$ cat config.mk
export PLATFORM = ihp-sg13g2
export DESIGN_NAME = pmem_rr_scheduler
export DESIGN_NICKNAME = d
export VERILOG_FILES = /design/src/rtl/pmem_rr_scheduler.sv
export SDC_FILE = /design/constraint.sdc
export NUM_CORES = 1
export LEC_CHECK = 0
export BUFFER_PORTS_ARGS = -buffer_cell sg13g2_buf_2
export CORE_AREA = 20 20 278 281
export DETAILED_ROUTE_END_ITERATION = 10
export DIE_AREA = 0 0 298 301
export GPL_ROUTABILITY_DRIVEN = 1
export PLACE_DENSITY = 0.69
export SYNTH_ARGS = -nofsm -noshare
export SYNTH_HDL_FRONTEND = slang
export SYNTH_SLANG_ARGS = --single-unit
export TNS_END_PERCENT = 100
$ cat constraint.sdc
create_clock -name clk -period 1.65 [get_ports clk]
set_clock_uncertainty 0.05 [all_clocks]
set_input_delay 0.0825 -clock clk [delete_from_list [all_inputs] [get_ports clk]]
set_output_delay 0.0825 -clock clk [all_outputs]
set_load 0.1 [all_outputs]
$ cat src/rtl/pmem_rr_scheduler.sv
// -----------------------------------------------------------------------------
// pmem_rr_scheduler
//   Shares one L2 line port between the icache miss path (port A) and the
//   dcache miss / write-back path (port B). The arbiter is round-robin. A grant
//   is held for the whole transaction. Every transaction is followed by one
//   IDLE cycle, so a requester that has just been served can drop its request
//   before arbitration runs again.
//
// Ports
//   clk, rst_n                  clock, asynchronous active-low reset
//   read_x, write_x             level requests from port x (x = a, b), held
//                               until resp_x
//   address_x, wdata_x          line address and write line from port x
//   resp_x, rdata_x             transaction done and read line back to port x
//   mem_read, mem_write         registered command to L2
//   mem_address, mem_wdata      registered address and write line to L2
//   mem_resp, mem_rdata         L2 done and read line
//   clr_counts                  synchronous clear of both grant counters
//   grant_count_a/b             completed transactions per port, saturating
// -----------------------------------------------------------------------------
module pmem_rr_scheduler #(
   parameter int ADDR_W = 16,
   parameter int LINE_W = 128,
   parameter int CNT_W  = 16
) (
   input  logic              clk,
   input  logic              rst_n,
   input  logic              read_a,
   input  logic              write_a,
   input  logic [ADDR_W-1:0] address_a,
   input  logic [LINE_W-1:0] wdata_a,
   output logic              resp_a,
   output logic [LINE_W-1:0] rdata_a,
   input  logic              read_b,
   input  logic              write_b,
   input  logic [ADDR_W-1:0] address_b,
   input  logic [LINE_W-1:0] wdata_b,
   output logic              resp_b,
   output logic [LINE_W-1:0] rdata_b,
   output logic              mem_read,
   output logic              mem_write,
   output logic [ADDR_W-1:0] mem_address,
   output logic [LINE_W-1:0] mem_wdata,
   input  logic              mem_resp,
   input  logic [LINE_W-1:0] mem_rdata,
   input  logic              clr_counts,
   output logic [CNT_W-1:0]  grant_count_a,
   output logic [CNT_W-1:0]  grant_count_b
);

   typedef enum logic [1:0] {IDLE, SERVE_A, SERVE_B} state_t;

   typedef struct packed {
      logic              rd;
      logic              wr;
      logic [ADDR_W-1:0] addr;
      logic [LINE_W-1:0] wdata;
   } req_t;

   state_t state;
   logic   last_b;            // 1: port B held the most recent grant
   req_t   req_a_s, req_b_s, win;
   logic   req_a_any, req_b_any;
   logic   grant_a, grant_b;
   logic   done_a, done_b;

   assign req_a_s   = '{rd: read_a, wr: write_a, addr: address_a, wdata: wdata_a};
   assign req_b_s   = '{rd: read_b, wr: write_b, addr: address_b, wdata: wdata_b};
   assign req_a_any = read_a | write_a;
   assign req_b_any = read_b | write_b;

   // Arbitration only looks at requests while IDLE. On a tie the port that
   // did not win last time takes the grant, so continuous requesters alternate.
   always_comb begin
      grant_a = 1'b0;
      grant_b = 1'b0;
      if (state == IDLE) begin
         if (req_a_any && (!req_b_any || last_b))
            grant_a = 1'b1;
         else if (req_b_any)
            grant_b = 1'b1;
      end
   end

   assign win = grant_b ? req_b_s : req_a_s;

   // The response is steered only to the port that owns the grant. Read data
   // goes to both ports unqualified; resp marks the valid beat.
   assign done_a  = (state == SERVE_A) && mem_resp;
   assign done_b  = (state == SERVE_B) && mem_resp;
   assign resp_a  = done_a;
   assign resp_b  = done_b;
   assign rdata_a = mem_rdata;
   assign rdata_b = mem_rdata;

   always_ff @(posedge clk or negedge rst_n) begin
      if (!rst_n) begin
         state       <= IDLE;
         last_b      <= 1'b1;
         mem_read    <= 1'b0;
         mem_write   <= 1'b0;
         mem_address <= '0;
         mem_wdata   <= '0;
      end else begin
         case (state)
            IDLE: begin
               if (grant_a || grant_b) begin
                  mem_address <= win.addr;
                  mem_wdata   <= win.wdata;
                  // If a port raises read and write together, the write is issued.
                  mem_write   <= win.wr;
                  mem_read    <= win.rd & ~win.wr;
                  last_b      <= grant_b;
                  state       <= grant_b ? SERVE_B : SERVE_A;
               end
            end
            SERVE_A, SERVE_B: begin
               // Address and write data are left as they are, only the command drops.
               if (mem_resp) begin
                  mem_read  <= 1'b0;
                  mem_write <= 1'b0;
                  state     <= IDLE;
               end
            end
            default: state <= IDLE;
         endcase
      end
   end

   // Clear wins over an increment in the same cycle.
   always_ff @(posedge clk or negedge rst_n) begin
      if (!rst_n) begin
         grant_count_a <= '0;
         grant_count_b <= '0;
      end else if (clr_counts) begin
         grant_count_a <= '0;
         grant_count_b <= '0;
      end else begin
         if (done_a && !(&grant_count_a))
            grant_count_a <= grant_count_a + CNT_W'(1);
         if (done_b && !(&grant_count_b))
            grant_count_b <= grant_count_b + CNT_W'(1);
      end
   end

endmodule

# [Word level (Yosys, flattened, before mapping)]
# Cells that the tools add are included.
[word_totals] wordCells=57 reg_bits=181
[op_classes] addsub=2 bitwise=4 n_eq_ne=4 muxes=19 n_reduce_logical=20
[op_table] operator="146-bit 2-to-1 mux" count=1
[op_table] operator="16-bit 2-to-1 mux" count=4
[op_table] operator="16-bit by 1-bit adder with 16-bit output, second input constant" count=2
[op_table] operator="16-bit AND reduction" count=2
[op_table] operator="1-bit 2-to-1 mux" count=8
[op_table] operator="2-bit 2-to-1 mux" count=3
[op_table] operator="2-bit nonzero test" count=3
[op_table] operator="1-bit logical AND" count=5
[op_table] operator="1-bit case mux with 2 select lines" count=2
[op_table] operator="2-bit case mux with 2 select lines" count=1
[op_table] operator="2-bit AND reduction" count=2
[op_table] operator="1-bit zero test" count=3
[op_table] operator="3-bit AND reduction" count=1
[op_table] operator="2-bit by 1-bit equality test with 1-bit output, second input constant" count=1
[op_table] operator="2-bit equality test, second input constant" count=1
[op_table] operator="2-bit zero test" count=1
[op_table] operator="1-bit logical OR" count=2
[op_table] operator="2-bit by 1-bit != test with 1-bit output, second input constant" count=1
[op_table] operator="2-bit != test, second input constant" count=1
[op_table] operator="1-bit OR" count=2
[op_table] operator="2-bit OR reduction" count=1
[op_table] operator="1-bit AND" count=1
[op_table] operator="1-bit NOT" count=1

# [Depth between registers and ports, before layout]
# Gate-level depths: netlist of the first run.
[depth] depth_word=11 mapped_depth=7 ltp_nobuf=4

# [Worst setup path after synthesis of the first run]
# No wires, ideal clock.
[synth_timing] kind="register to register" start="register grant_count_b[6]" end="register grant_count_b[10]" t_arrival_ns=1.281 path_buffers=2 setup_time_ns=0.122 synth_period_minus_slack_ns=1.453 slack_ns=0.197 path_stages_with_launch=7 cell_sequence="dfrbpq_1 nand4_1 buf_1 or3_1 buf_2 nor3_1 mux2_1"
[synth_between] elab_chain_cells=4 word_cells_on_any_way=7
[synth_lines] item="start, declared" line="48" rtl="output logic [CNT_W-1:0] grant_count_b"
[synth_lines] item="start signal, assigned" line="142" rtl="grant_count_b <= grant_count_b + CNT_W'(1);"
[synth_lines] item="branches (longest 4 deep; another with 16-bit by 1-bit adder with 16-bit output)"
# Several ways; the timed one is not identified. The select of a mux whose other input is x is not followed.
# A chain may end at the register's enable or synchronous reset.

# [Worst setup path in the final report of the first run]
[layout_timing] start="register state[1]" end="register mem_wdata[64]"
[layout_between] elab_chain_cells=4 word_cells_on_any_way=6
[layout_lines] item="start, declared" line="60" rtl="state_t state;"
[layout_lines] item="start signal, assigned" line="114" rtl="state <= grant_b ? SERVE_B : SERVE_A;"
[layout_lines] item="2-bit zero test (*)" line="77, 105"
[layout_lines] item="1-bit 2-to-1 mux" line="77" rtl="if (state == IDLE) begin"
[layout_lines] item="1-bit logical OR" line="107" rtl="if (grant_a || grant_b) begin"
[layout_lines] item="2-bit AND reduction (no line)"
[layout_lines] item="end signal, assigned" line="109" rtl="mem_wdata <= win.wdata;"
[layout_lines] item="end, declared" line="43" rtl="output logic [LINE_W-1:0] mem_wdata,"
# Every way passes the cells marked *; elsewhere a longest branch is shown, timed or not.

==> results_tabular.tex, run 1 <==
\begin{tabular}{lr}
\hline
Metric & Value \\
\hline
\multicolumn{2}{l}{\textbf{Die}} \\
Die H & 301 um \\
Total die area & 0.0897 sq mm \\
Number of tap instances & 0 \\
Core Footprint & 0.0663 sq mm \\
Initial cell density of the core & 0.282 \\
Die boundary width & 298 um \\
Number of ports placed on the die boundary & 860 \\
Number of placement rows & 68 \\
\multicolumn{2}{l}{\textbf{Logic synthesis}} \\
Register bit total from synthesis & 181 \\
Number of distinct standard cells referenced by the synthesized netlist & 33 \\
XOR/XNOR Fraction of Synth Area & 0 \\
Cells taking the most area after synthesis & sg13g2\_dfrbpq\_1, sg13g2\_mux2\_1, sg13g2\_buf\_1 \\
Compound-Gate Fraction of Synth Area & 0.0197 \\
Synth area leader & sg13g2\_dfrbpq\_1 \\
Share of synthesized area spent on multiplexers & 0.289 \\
Part of the Yosys area used for sequential elements & 0.475 \\
Post-synthesis share of cell area spent on and, or, nand and nor gates & 0.0585 \\
Mean instance size in the synthesized netlist & 19.7 sq um \\
Combinational family with the most area after synthesis & multiplexers \\
Cell area after technology mapping & 0.0187 sq mm \\
Post-synth top area share & 0.475 \\
Post-synthesis net count & 1371 \\
Instance count of the mapped netlist & 947 \\
Synth warnings & 1 \\
\multicolumn{2}{l}{\textbf{Run status}} \\
Result of the run & complete, but fails checks \\
Failing checks & fanout limit, setup timing \\
\multicolumn{2}{l}{\textbf{Power}} \\
Power density of the placed cells & 988 mW/mm\^{}2 \\
Leak & 2730 nW \\
Highest ir drop seen on vdd & 11800 uV \\
\multicolumn{2}{l}{\textbf{STA}} \\
Max-fanout violation count & 1 \\
Final setup fails & 1 \\
Final number of max-transition violations & 0 \\
Final period utilization & 1.01 \\
Achievable clock frequency & 599 MHz \\
Slew at the pin closest to its max-slew limit & 0.413 ns \\
Total Negative Setup Slacks & -0.0188 ns \\
Worst setup slack after layout & -0.0188 ns \\
Unrepaired setup endpoints after global routing & yes \\
Final hold violations & 0 \\
Final critical path time including I/O delays and setup & 1.67 ns \\
Rel. slew slack & 0.835 \\
\multicolumn{2}{l}{\textbf{Setup path}} \\
Arrival time reported for the critical path endpoint & 1.88 ns \\
Sum of buffers and inverters on the critical path & 5 \\
Critical-path maximum fanout & 8 \\
WS Path Type & register to register \\
Critical Path, Cell by Cell & or2\_2 -> a221oi\_1 -> buf\_8 -> buf\_2 -> buf\_8 -> buf\_2 -> buf\_1 -> mux2\_1 -> mux2\_1 \\
Kind of start point of the critical path & register \\
Dominant delay contributor by cell family on the critical path & buffers and inverters \\
Type of element capturing the critical path & register \\
Required time of the critical path & 1.86 ns \\
Delay of the slowest cell on the worst path & 0.20 ns \\
Highest-delay cell along the critical path & sg13g2\_dfrbpq\_2 \\
\multicolumn{2}{l}{\textbf{Finish}} \\
Area grow syn2layout & 47.6\% \\
Fraction of layout instances using a drive strength above 1 & 0.364 \\
Nets & 1999 \\
Post-Layout Cell Count & 1585 \\
Final std cell area, no fill & 0.0275 sq mm \\
\multicolumn{2}{l}{\textbf{Place}} \\
Placement-stage cell area & 0.0211 sq mm \\
Number of port buffers & 475 \\
Detailed placer's ending HPWL & 44.3 mm \\
Total placed cells including tap cells & 1229 \\
Last weighted congestion value of the routability-driven placer & 0.652 \\
\multicolumn{2}{l}{\textbf{Route}} \\
DR iter-0 viols & 560 \\
Vias after detailed routing & 9802 \\
Count of antenna-violating nets left after detailed routing & 0 \\
Final Routed Wirelength & 67.5 mm \\
Mean routed wirelength per cell & 42.6 um \\
Number of detailed-route iterations in the first pass & 4 \\
Count of unresolved DRC violations after routing & 0 \\
Vias/cell & 6.18 \\
\multicolumn{2}{l}{\textbf{Global routing}} \\
Via count of the first global-routing pass & 10000 \\
Remaining global-route overflow & 0 \\
First-pass GRT wire length & 89.0 mm \\
Pin count of the biggest net entering global routing & 17 \\
Global Route Usage Sum & 0.0917 \\
Antenna violations before repair & 1 \\
\multicolumn{2}{l}{\textbf{CTS}} \\
Number of H-tree levels & 5 \\
Clock slew at the register clock pins of the worst setup and hold paths & 0.03 ns \\
Total clock buffers created by CTS & 49 \\
Clock tree from TritonCTS & built \\
Number of clock sinks & 181 \\
Buffer levels on the longest clock path & 3 \\
Buffer cell driving the clock tree root & sg13g2\_buf\_8 \\
Insertion delay of the later-clocked pin in the worst-skew pair & 0.38 ns \\
\multicolumn{2}{l}{\textbf{Min path}} \\
Type of the most critical hold path & primary input to register \\
\multicolumn{2}{l}{\textbf{Flow run}} \\
Max\_cap viols & 0 \\
\hline
\end{tabular}
==> report_power, final <==
group,internal [mW],switching [mW]
logic,4.55,9.02
registers,8.55,0.709
clock network,2.90,1.47
total,16.0,11.2
==> placed cells by master (no fill, tap or decap), types with 5 or more instances in the layout <==
cell / Yosys / final
sg13g2_nor3_1: 23 / 23
sg13g2_buf_8: 3 / 44
sg13g2_buf_1: 264 / 68
sg13g2_nand2b_1: 5 / 5
sg13g2_buf_16: 15 / 16
sg13g2_a21oi_1: 26 / 26
sg13g2_mux2_1: 297 / 297
sg13g2_nand2_1: 9 / 9
sg13g2_o21ai_1: 9 / 9
sg13g2_nor2b_1: 17 / 17
sg13g2_nand4_1: 9 / 9
sg13g2_and4_1: 6 / 6
sg13g2_nor2_1: 24 / 24
sg13g2_buf_2: 18 / 502
sg13g2_nand3_1: 5 / 5
sg13g2_inv_1: 12 / 23
sg13g2_dfrbpq_1: 181 / 179
sg13g2_dlygate4sd3_1: 0 / 294
==> metal layers <==
layer	global-route usage	routed length [um]	vias to the layer above
Metal4	0.00690	4140	2
Metal5	0.000267	57	-
Metal3	0.151	30300	475
Metal2	0.217	33000	4911
Metal1	-	-	4414
==> flip-flops by register name, indices dropped and copies added, names as in the netlist <==
name,count
mem_read,1
mem_address,16
mem_write,1
grant_count_a,16
last_b,1
grant_count_b,16
state,2
mem_wdata,128
==> Yosys cell counts, drive strengths merged <==
cell type / number
nor2: 26
dfrbpq: 181
or2: 4
o21ai: 9
a22oi: 1
nor2b: 17
nor3: 24
nand3b: 2
a21oi: 26
a221oi: 1
nor4: 4
nand3: 5
buf: 302
nand2b: 5
mux2: 297
and2: 1
a21o: 2
inv: 13
and3: 2
nand2: 9
nand4: 9
or3: 1
and4: 6
==> per-stage QoR <==
step	worst slack (ns)	util	hold WS [ns]	total power [mW]
2_1_floorplan	0.197	-	0.130	20.9
3_3_place_gp	0.0607	0.319	0.116	22.0
3_5_place_dp	-0.0175	0.319	0.116	22.1
4_1_cts	0.0183	0.407	-0.0768	27.0
5_1_grt	-0.0826	0.416	0.0344	28.0
6_report	-0.0188	0.416	0.0479	27.2
==> cell type report <==
type	count	area [sq um]
timing repair buffer	879	10200
multi-input combinational	451	6850
fill	3736	38700
inverter	13	83.5
clock inverter	11	59.9
sequential	181	8870
clock buffer	49	1500
antenna	1	5.44
==> worst register-to-register path, stage by stage, from the launching register on <==
cell	delay, ns
sg13g2_dfrbpq_2	0.20
sg13g2_or2_2	0.15
sg13g2_a221oi_1	0.18
sg13g2_buf_8	0.16
sg13g2_buf_2	0.13
sg13g2_buf_8	0.09
sg13g2_buf_2	0.13
sg13g2_buf_1	0.11
sg13g2_mux2_1	0.19
sg13g2_mux2_1	0.14
==> worst paths after layout <==
| kind | start | endpoint | slack, ns | depth (start not counted) |
|---|---|---|---|---|
| setup reg to reg | state[1] | mem_wdata[64] | -0.02 | 9 |
| setup / recovery | state[1] | mem_wdata[64] | -0.02 | 9 |
| hold reg to reg | grant_count_a[10] | grant_count_a[10] | 0.26 | 2 |
| max in group asynchronous | rst_n | mem_wdata[72] | 0.64 | 5 |
| hold / removal | write_a | mem_write | 0.05 | 4 |
| min in group asynchronous | rst_n | mem_wdata[66] | 0.38 | 2 |
==> cell families after synthesis <==
logic type	after synthesis
buffers and inverters	315
muxes	297
DFF	181
AOI/OAI and AO/OA	39
and+or+nand+nor	115
==> repair_timing <==
item / in CTS / in global routing
endpoints found under the hold margin: 156 / 36
resized for setup: 2 / 6
setup endpoints to repair: 9 / 23
setup buffers: 0 / 1
hold buffers: 259 / 36
Power figures use the tool's default switching activity.
==> inputs of run 2 (changes only) <==
--- a/config.mk
+++ b/config.mk
@@ -6,11 +6,11 @@
 export NUM_CORES = 1
 export LEC_CHECK = 0
 export BUFFER_PORTS_ARGS = -buffer_cell sg13g2_buf_2
-export CORE_AREA = 20 20 278 281
+export CORE_AREA = 20 20 274 277
 export DETAILED_ROUTE_END_ITERATION = 10
-export DIE_AREA = 0 0 298 301
+export DIE_AREA = 0 0 294 297
 export GPL_ROUTABILITY_DRIVEN = 1
-export PLACE_DENSITY = 0.69
+export PLACE_DENSITY = 0.7
 export SYNTH_ARGS = -nofsm -noshare
 export SYNTH_HDL_FRONTEND = slang
 export SYNTH_SLANG_ARGS = --single-unit
==> constraint.sdc (replaced) <==
create_clock -name clk -period 2.1 [get_ports clk]
set_clock_uncertainty 0.05 [all_clocks]
set_input_delay 0.105 -clock clk [delete_from_list [all_inputs] [get_ports clk]]
set_output_delay 0.105 -clock clk [all_outputs]
set_load 0.1 [all_outputs]
==> results_tabular.tex, run 2 (synthesis gave the netlist of run 1 again) <==
\begin{tabular}{lr}
\hline
Metric & Value \\
\hline
\multicolumn{2}{l}{\textbf{Run status}} \\
Result of the run & complete, but fails checks \\
Failing checks & fanout limit \\
\multicolumn{2}{l}{\textbf{Global routing}} \\
Pin count of the biggest net entering global routing & 17 (unchanged) \\
First-pass GRT wire length & 84.3 mm (-5.3\%) \\
Remaining global-route overflow & 0 (unchanged) \\
Global Route Usage Sum & 0.0876 (-0.00411) \\
Via count of the first global-routing pass & 9649 (-3.6\%) \\
Antenna violations before repair & 0 (-1) \\
\multicolumn{2}{l}{\textbf{Setup path}} \\
Required time of the critical path & 2.30 ns (+0.44 ns) \\
Source of the critical timing path & state[0] \\
Kind of start point of the critical path & register \\
Critical-path maximum fanout & 8 (unchanged) \\
Arrival time reported for the critical path endpoint & 2.21 ns (+0.33 ns) \\
WS Path Type & register to register \\
Type of element capturing the critical path & register \\
Delay of the slowest cell on the worst path & 0.39 ns (+0.19 ns) \\
Critical Path, Cell by Cell & or2\_2 -> a221oi\_1 -> buf\_8 -> buf\_1 -> buf\_1 -> mux2\_1 -> dlygate4sd3\_1 -> mux2\_1 \\
Reg-to-Reg Start & state[0] \\
Sum of buffers and inverters on the critical path & 4 (-1) \\
Dominant delay contributor by cell family on the critical path & buffers and inverters \\
Highest-delay cell along the critical path & sg13g2\_dlygate4sd3\_1 \\
\multicolumn{2}{l}{\textbf{Power}} \\
Share of power burned in combinational logic & 0.506 (+0.007) \\
Power consumption & 21.8 mW (-20\%) \\
Cell Int Power & 13.0 mW (-19\%) \\
Sw power & 8.79 mW (-22\%) \\
Highest ir drop seen on vdd & 6810 uV (-42\%) \\
Switching share of power & 0.403 (-0.00826) \\
Power density of the placed cells & 805 mW/mm\^{}2 (-19\%) \\
Part of the total power dissipated in the clock network & 0.160 (about the same) \\
Sequential share of power & 0.334 (-0.006) \\
Leak & 2620 nW (-3.9\%) \\
\multicolumn{2}{l}{\textbf{Finish}} \\
Area used by multi-input combinational logic & 0.00685 sq mm (unchanged) \\
FILL cells & 3575 (-4.3\%) \\
Post-Layout Cell Count & 1559 (-1.6\%) \\
Antenna cells & 0 (-1) \\
Register area & 0.00887 sq mm (about the same) \\
Area grow syn2layout & 45.0\% \\
Largest register FFs & 128 (unchanged) \\
Fraction of layout instances using a drive strength above 1 & 0.348 (-0.0153) \\
Most common cell after layout, fill and taps aside & sg13g2\_buf\_2 \\
Nets & 1974 (-1.3\%) \\
Final std cell area, no fill & 0.0271 sq mm (-1.7\%) \\
Biggest register & mem\_wdata \\
Most used cells in the layout excluding fill and tap cells & sg13g2\_buf\_2, sg13g2\_mux2\_1, sg13g2\_dlygate4sd3\_1, sg13g2\_dfrbpq\_1, sg13g2\_buf\_1 \\
\multicolumn{2}{l}{\textbf{Die}} \\
Number of ports placed on the die boundary & 860 (unchanged) \\
Number of placement rows & 67 (-1.5\%) \\
Total die area & 0.0873 sq mm (-2.7\%) \\
Die boundary width & 294 um (-1.3\%) \\
Die H & 297 um (-1.3\%) \\
Initial cell density of the core & 0.291 (+0.00908) \\
Number of tap instances & 0 (unchanged) \\
Core Footprint & 0.0642 sq mm (-3.1\%) \\
\multicolumn{2}{l}{\textbf{STA}} \\
Slew at the pin closest to its max-slew limit & 0.387 ns (-0.0256 ns) \\
Final number of max-transition violations & 0 (unchanged) \\
Final critical path time including I/O delays and setup & 2.01 ns (+0.341 ns) \\
Final period utilization & 0.957 (-0.0543) \\
Worst setup slack after layout & 0.0901 ns (+0.109 ns) \\
Max-fanout violation count & 1 (unchanged) \\
Rel. slew slack & 0.846 (+0.0102) \\
Final setup fails & 0 (-1) \\
Final hold violations & 0 (unchanged) \\
Achievable clock frequency & 498 MHz (-17\%) \\
\multicolumn{2}{l}{\textbf{Route}} \\
Metal4 routed WL & 2.39 mm (-42\%) \\
Count of antenna-violating nets left after detailed routing & 0 (unchanged) \\
Number of detailed-route iterations in the first pass & 5 (+1) \\
Vias/cell & 6.00 (-3.0\%) \\
Count of unresolved DRC violations after routing & 0 (unchanged) \\
Mean routed wirelength per cell & 40.0 um (-6.0\%) \\
DR iter-0 viols & 645 (+15\%) \\
Vias after detailed routing & 9350 (-4.6\%) \\
Final Routed Wirelength & 62.4 mm (-7.5\%) \\
Metal2 layer wirelength in the final routing & 31.3 mm (-5.1\%) \\
Highest signal layer in the routed design & Metal5 \\
Detail Route Metal3 WL & 28.4 mm (-6.2\%) \\
\multicolumn{2}{l}{\textbf{Flow run}} \\
Max\_cap viols & 0 (unchanged) \\
\multicolumn{2}{l}{\textbf{Place}} \\
Detailed placer's ending HPWL & 44.1 mm (-0.31\%) \\
Total placed cells including tap cells & 1215 (-1.1\%) \\
Number of port buffers & 475 (unchanged) \\
Last weighted congestion value of the routability-driven placer & 0.649 (-0.35\%) \\
Pre-CTS setup slack & 0.527 ns (+0.544 ns) \\
Placement-stage cell area & 0.0209 sq mm (-1.4\%) \\
\multicolumn{2}{l}{\textbf{CTS}} \\
Number of H-tree levels & 5 (unchanged) \\
Number of clock sinks & 181 (unchanged) \\
Clock slew at the register clock pins of the worst setup and hold paths & 0.03 ns (about the same) \\
Buffer cell driving the clock tree root & sg13g2\_buf\_8 \\
Buffer levels on the longest clock path & 3 (unchanged) \\
Insertion delay of the later-clocked pin in the worst-skew pair & 0.37 ns (about the same) \\
Total clock buffers created by CTS & 49 (unchanged) \\
Setup fix buffers added after clock tree synthesis & 0 (unchanged) \\
Clock tree from TritonCTS & built \\
\multicolumn{2}{l}{\textbf{Min path}} \\
Type of the most critical hold path & primary input to register \\
Launch instance of the worst min-delay path & wdata\_b[83] \\
\hline
\end{tabular}
-- run 2: cell types whose count changed in the layout (fill, tap and decap cells not counted) --
cell and change:
sg13g2_dfrbpq_2 -2, sg13g2_dlygate4sd3_1 -10, sg13g2_buf_2 -19, sg13g2_dfrbpq_1 +2, sg13g2_buf_8 -8, sg13g2_antennanp -1, sg13g2_buf_1 +16, sg13g2_buf_4 -4
-- run 2: worst paths after layout --
path	to	slack (ns)	cells past startpoint
max	mem_wdata[33]	0.09	8
min	mem_wdata[83]	0.01	3
max reg2reg	mem_wdata[33]	0.09	8
min reg2reg	mem_write	0.26	2
max in group asynchronous	mem_wdata[98]	1.00	6
min in group asynchronous	mem_wdata[43]	0.33	2
-- run 2: area by class of cell --
type | instances | area share
timing repair buffer | 854 | 0.358
multi-input combinational | 451 | 0.253
inverter | 13 | 0.00308
clock inverter | 11 | 0.00221
sequential | 181 | 0.328
clock buffer | 49 | 0.0556
-- run 2: stage by stage --
stage	setup TNS [ns]	utilization	hold WS [ns]
after global routing	-0.0264	0.422	-0.00835
after CTS	0	0.415	-0.0269
after floorplan	0	-	0.152
after detailed placement	0	0.325	0.161
final	0	0.422	0.0128
after global placement	0	0.325	0.161
-- run 2: power by group through the flow --
stage                     clock, mW  sequential (mW)  combinational (mW)
after global routing           3.75             7.39                11.4
after global placement            0             7.26                9.87
after detailed placement          0             7.27                9.94
final                          3.48             7.27                11.0
after floorplan                   0             12.0                4.47
after CTS                      3.59             7.26                10.8
-- run 2: what timing repair did --
action / CTS / global route
endpoints found under the hold margin: 158 / 15
setup endpoints to repair: 0 / 13
hold buffers: 257 / 27
resized for setup: 0 / 4
-- run 2: worst min-delay path, cell delays in order --
cell and delay [ns]:
sg13g2_buf_2 0.05, sg13g2_mux2_1 0.12, sg13g2_mux2_1 0.10
-- run 2: layer usage --
metal	track usage	vias to the layer above
Metal5	0.00159	-
Metal4	0.00447	6
Metal3	0.147	325
Metal2	0.203	4659
Metal1	-	4360
==> inputs of run 3 (changes only) <==
--- a/config.mk
+++ b/config.mk
@@ -6,11 +6,12 @@
 export NUM_CORES = 1
 export LEC_CHECK = 0
 export BUFFER_PORTS_ARGS = -buffer_cell sg13g2_buf_2
-export CORE_AREA = 20 20 274 277
+export CORE_ASPECT_RATIO = 1.4
+export CORE_MARGIN = 20
+export CORE_UTILIZATION = 30
 export DETAILED_ROUTE_END_ITERATION = 10
-export DIE_AREA = 0 0 294 297
 export GPL_ROUTABILITY_DRIVEN = 1
-export PLACE_DENSITY = 0.7
+export PLACE_DENSITY = 0.72
 export SYNTH_ARGS = -nofsm -noshare
 export SYNTH_HDL_FRONTEND = slang
 export SYNTH_SLANG_ARGS = --single-unit
==> results_tabular.tex, run 3 (synthesis gave the netlist of run 1 again) <==
\begin{tabular}{lr}
\hline
Metric & Value \\
\hline
\multicolumn{2}{l}{\textbf{Finish}} \\
Area grow syn2layout & 34.5\% \\
Nets & 1810 (-8.3\%) \\
Post-Layout Cell Count & 1395 (-11\%) \\
Biggest register & mem\_wdata \\
Most used cells in the layout excluding fill and tap cells & sg13g2\_buf\_2, sg13g2\_mux2\_1, sg13g2\_dfrbpq\_1, sg13g2\_dlygate4sd3\_1, sg13g2\_buf\_1 \\
Largest register FFs & 128 (unchanged) \\
Antenna cells & 0 (unchanged) \\
Final std cell area, no fill & 0.0251 sq mm (-7.3\%) \\
Fraction of layout instances using a drive strength above 1 & 0.393 (+0.0445) \\
FILL cells & 3503 (-2.0\%) \\
Most common cell after layout, fill and taps aside & sg13g2\_buf\_2 \\
\multicolumn{2}{l}{\textbf{Route}} \\
Count of antenna-violating nets left after detailed routing & 0 (unchanged) \\
DR iter-0 viols & 374 (-42\%) \\
Vias/cell & 6.05 (+0.87\%) \\
Mean routed wirelength per cell & 41.0 um (+2.4\%) \\
Detail Route Metal3 WL & 24.9 mm (-12\%) \\
Vias after detailed routing & 8439 (-9.7\%) \\
Count of unresolved DRC violations after routing & 0 (unchanged) \\
Metal2 layer wirelength in the final routing & 29.8 mm (-4.9\%) \\
Final Routed Wirelength & 57.2 mm (-8.4\%) \\
Metal4 routed WL & 2.46 mm (+2.9\%) \\
Number of detailed-route iterations in the first pass & 5 (unchanged) \\
\multicolumn{2}{l}{\textbf{Setup path}} \\
Reg2Reg Setup Slack & 0.10 ns (about the same) \\
Arrival time reported for the critical path endpoint & 2.13 ns (-0.08 ns) \\
Critical-path maximum fanout & 8 (unchanged) \\
Type of element capturing the critical path & register \\
WS Path Type & register to register \\
Required time of the critical path & 2.23 ns (-0.07 ns) \\
Register-to-Register Path Depth & 8 (unchanged) \\
Kind of start point of the critical path & register \\
\multicolumn{2}{l}{\textbf{Global routing}} \\
First-pass GRT wire length & 76.4 mm (-9.4\%) \\
Pin count of the biggest net entering global routing & 17 (unchanged) \\
Via count of the first global-routing pass & 8976 (-7.0\%) \\
Remaining global-route overflow & 0 (unchanged) \\
Antenna violations before repair & 0 (unchanged) \\
Global Route Usage Sum & 0.0847 (-0.00297) \\
\multicolumn{2}{l}{\textbf{Place}} \\
Number of port buffers & 475 (unchanged) \\
Detailed placer's ending HPWL & 44.6 mm (+1.1\%) \\
Total placed cells including tap cells & 1216 (+0.082\%) \\
Placement-stage cell area & 0.0209 sq mm (about the same) \\
Last weighted congestion value of the routability-driven placer & 0.677 (+4.3\%) \\
\multicolumn{2}{l}{\textbf{Die}} \\
Number of placement rows & 77 (+15\%) \\
Die H & 335 um (+13\%) \\
Total die area & 0.0840 sq mm (-3.8\%) \\
Initial cell density of the core & 0.305 (+0.0142) \\
Core Footprint & 0.0612 sq mm (-4.7\%) \\
Number of tap instances & 0 (unchanged) \\
Number of ports placed on the die boundary & 860 (unchanged) \\
Die boundary width & 251 um (-15\%) \\
\multicolumn{2}{l}{\textbf{CTS}} \\
Buffer levels on the longest clock path & 3 (unchanged) \\
Number of H-tree levels & 5 (unchanged) \\
Number of clock sinks & 181 (unchanged) \\
Setup fix buffers added after clock tree synthesis & 0 (unchanged) \\
Clock tree from TritonCTS & built \\
Total clock buffers created by CTS & 49 (unchanged) \\
Buffer cell driving the clock tree root & sg13g2\_buf\_16 \\
Insertion delay of the later-clocked pin in the worst-skew pair & 0.31 ns (-0.06 ns) \\
Clock slew at the register clock pins of the worst setup and hold paths & 0.02 ns (about the same) \\
\multicolumn{2}{l}{\textbf{STA}} \\
Smallest hold slack & 0.0420 ns (+0.0292 ns) \\
Final number of max-transition violations & 0 (unchanged) \\
Achievable clock frequency & 501 MHz (+0.73\%) \\
Final setup fails & 0 (unchanged) \\
Slew at the pin closest to its max-slew limit & 0.390 ns (+0.00289 ns) \\
Final period utilization & 0.950 (-0.00691) \\
Max-fanout violation count & 1 (unchanged) \\
Rel. slew slack & 0.844 (-0.00115) \\
Final critical path time including I/O delays and setup & 2.00 ns (-0.0145 ns) \\
Final hold violations & 0 (unchanged) \\
\multicolumn{2}{l}{\textbf{Power}} \\
Highest ir drop seen on vdd & 9520 uV (+40\%) \\
Leak & 2510 nW (-4.3\%) \\
Power consumption & 22.3 mW (+2.4\%) \\
Power density of the placed cells & 889 mW/mm\^{}2 (+10\%) \\
\multicolumn{2}{l}{\textbf{Flow run}} \\
Max\_cap viols & 0 (unchanged) \\
\multicolumn{2}{l}{\textbf{Min path}} \\
Type of the most critical hold path & primary input to register \\
Worst hold path depth & 3 (unchanged) \\
\multicolumn{2}{l}{\textbf{Run status}} \\
Result of the run & complete, but fails checks \\
Failing checks & fanout limit \\
\hline
\end{tabular}
==> run 3: cell count changes in the layout (fill, tap and decap cells not counted) <==
| cell | before | now |
|---|---|---|
| sg13g2_buf_16 | 16 | 49 |
| sg13g2_dlygate4sd3_1 | 284 | 119 |
| sg13g2_buf_2 | 483 | 488 |
| sg13g2_buf_1 | 84 | 80 |
| sg13g2_buf_8 | 36 | 2 |
| sg13g2_buf_4 | 0 | 1 |
==> run 3: path summary, 6_finish.rpt <==
check                                      start                to
worst max-delay path                    state[1]     mem_wdata[50]
worst min-delay path                wdata_b[102]    mem_wdata[102]
worst max register to register          state[1]     mem_wdata[50]
worst min register to register  grant_count_b[7]  grant_count_b[7]
max in group asynchronous                  rst_n     mem_wdata[53]
min in group asynchronous                  rst_n     mem_wdata[38]
==> run 3: metal layers <==
layer,track usage,part of all wire,up-vias
Metal3,0.134,0.44,351
Metal1,-,-,4034
Metal2,0.204,0.52,4052
Metal5,0.000250,0.00084,-
Metal4,0.00764,0.043,2
==> run 3: power by group <==
part | switching (mW) | internal [mW] | total (mW)
combinational | 6.90 | 3.45 | 10.3
clock | 1.31 | 3.39 | 4.71
sequential | 0.531 | 6.72 | 7.25
==> run 3: cell type report <==
class / count / area (sq um) / share of cell area
flip-flops and latches: 181 / 8870 / 0.353
repair buffers: 690 / 7010 / 0.279
multi-input cells: 451 / 6850 / 0.273
clock buffers: 49 / 2220 / 0.0886
inverters: 13 / 83.5 / 0.00333
clock inverters: 11 / 59.9 / 0.00239
==> run 3: metrics by stage <==
stage                     setup TNS (ns)  worst slack [ns]   util
after floorplan                        0             0.647      -
after global placement                 0             0.426  0.341
after detailed placement               0             0.389  0.341
after CTS                              0             0.132  0.400
after global routing             -0.0150           -0.0150  0.410
final                                  0             0.105  0.410
==> run 3: timing repair <==
action / CTS / global route
setup endpoints to repair: 0 / 13
hold buffers: 83 / 36
endpoints found under the hold margin: 48 / 19
resized for setup: 0 / 3
==> run 3: critical path: stages, from the launching register on <==
cell,delay [ns]
sg13g2_dfrbpq_1,0.21
sg13g2_or2_2,0.16
sg13g2_a221oi_1,0.15
sg13g2_buf_8,0.15
sg13g2_buf_1,0.18
sg13g2_buf_1,0.25
sg13g2_mux2_1,0.21
sg13g2_dlygate4sd3_1,0.39
sg13g2_mux2_1,0.12
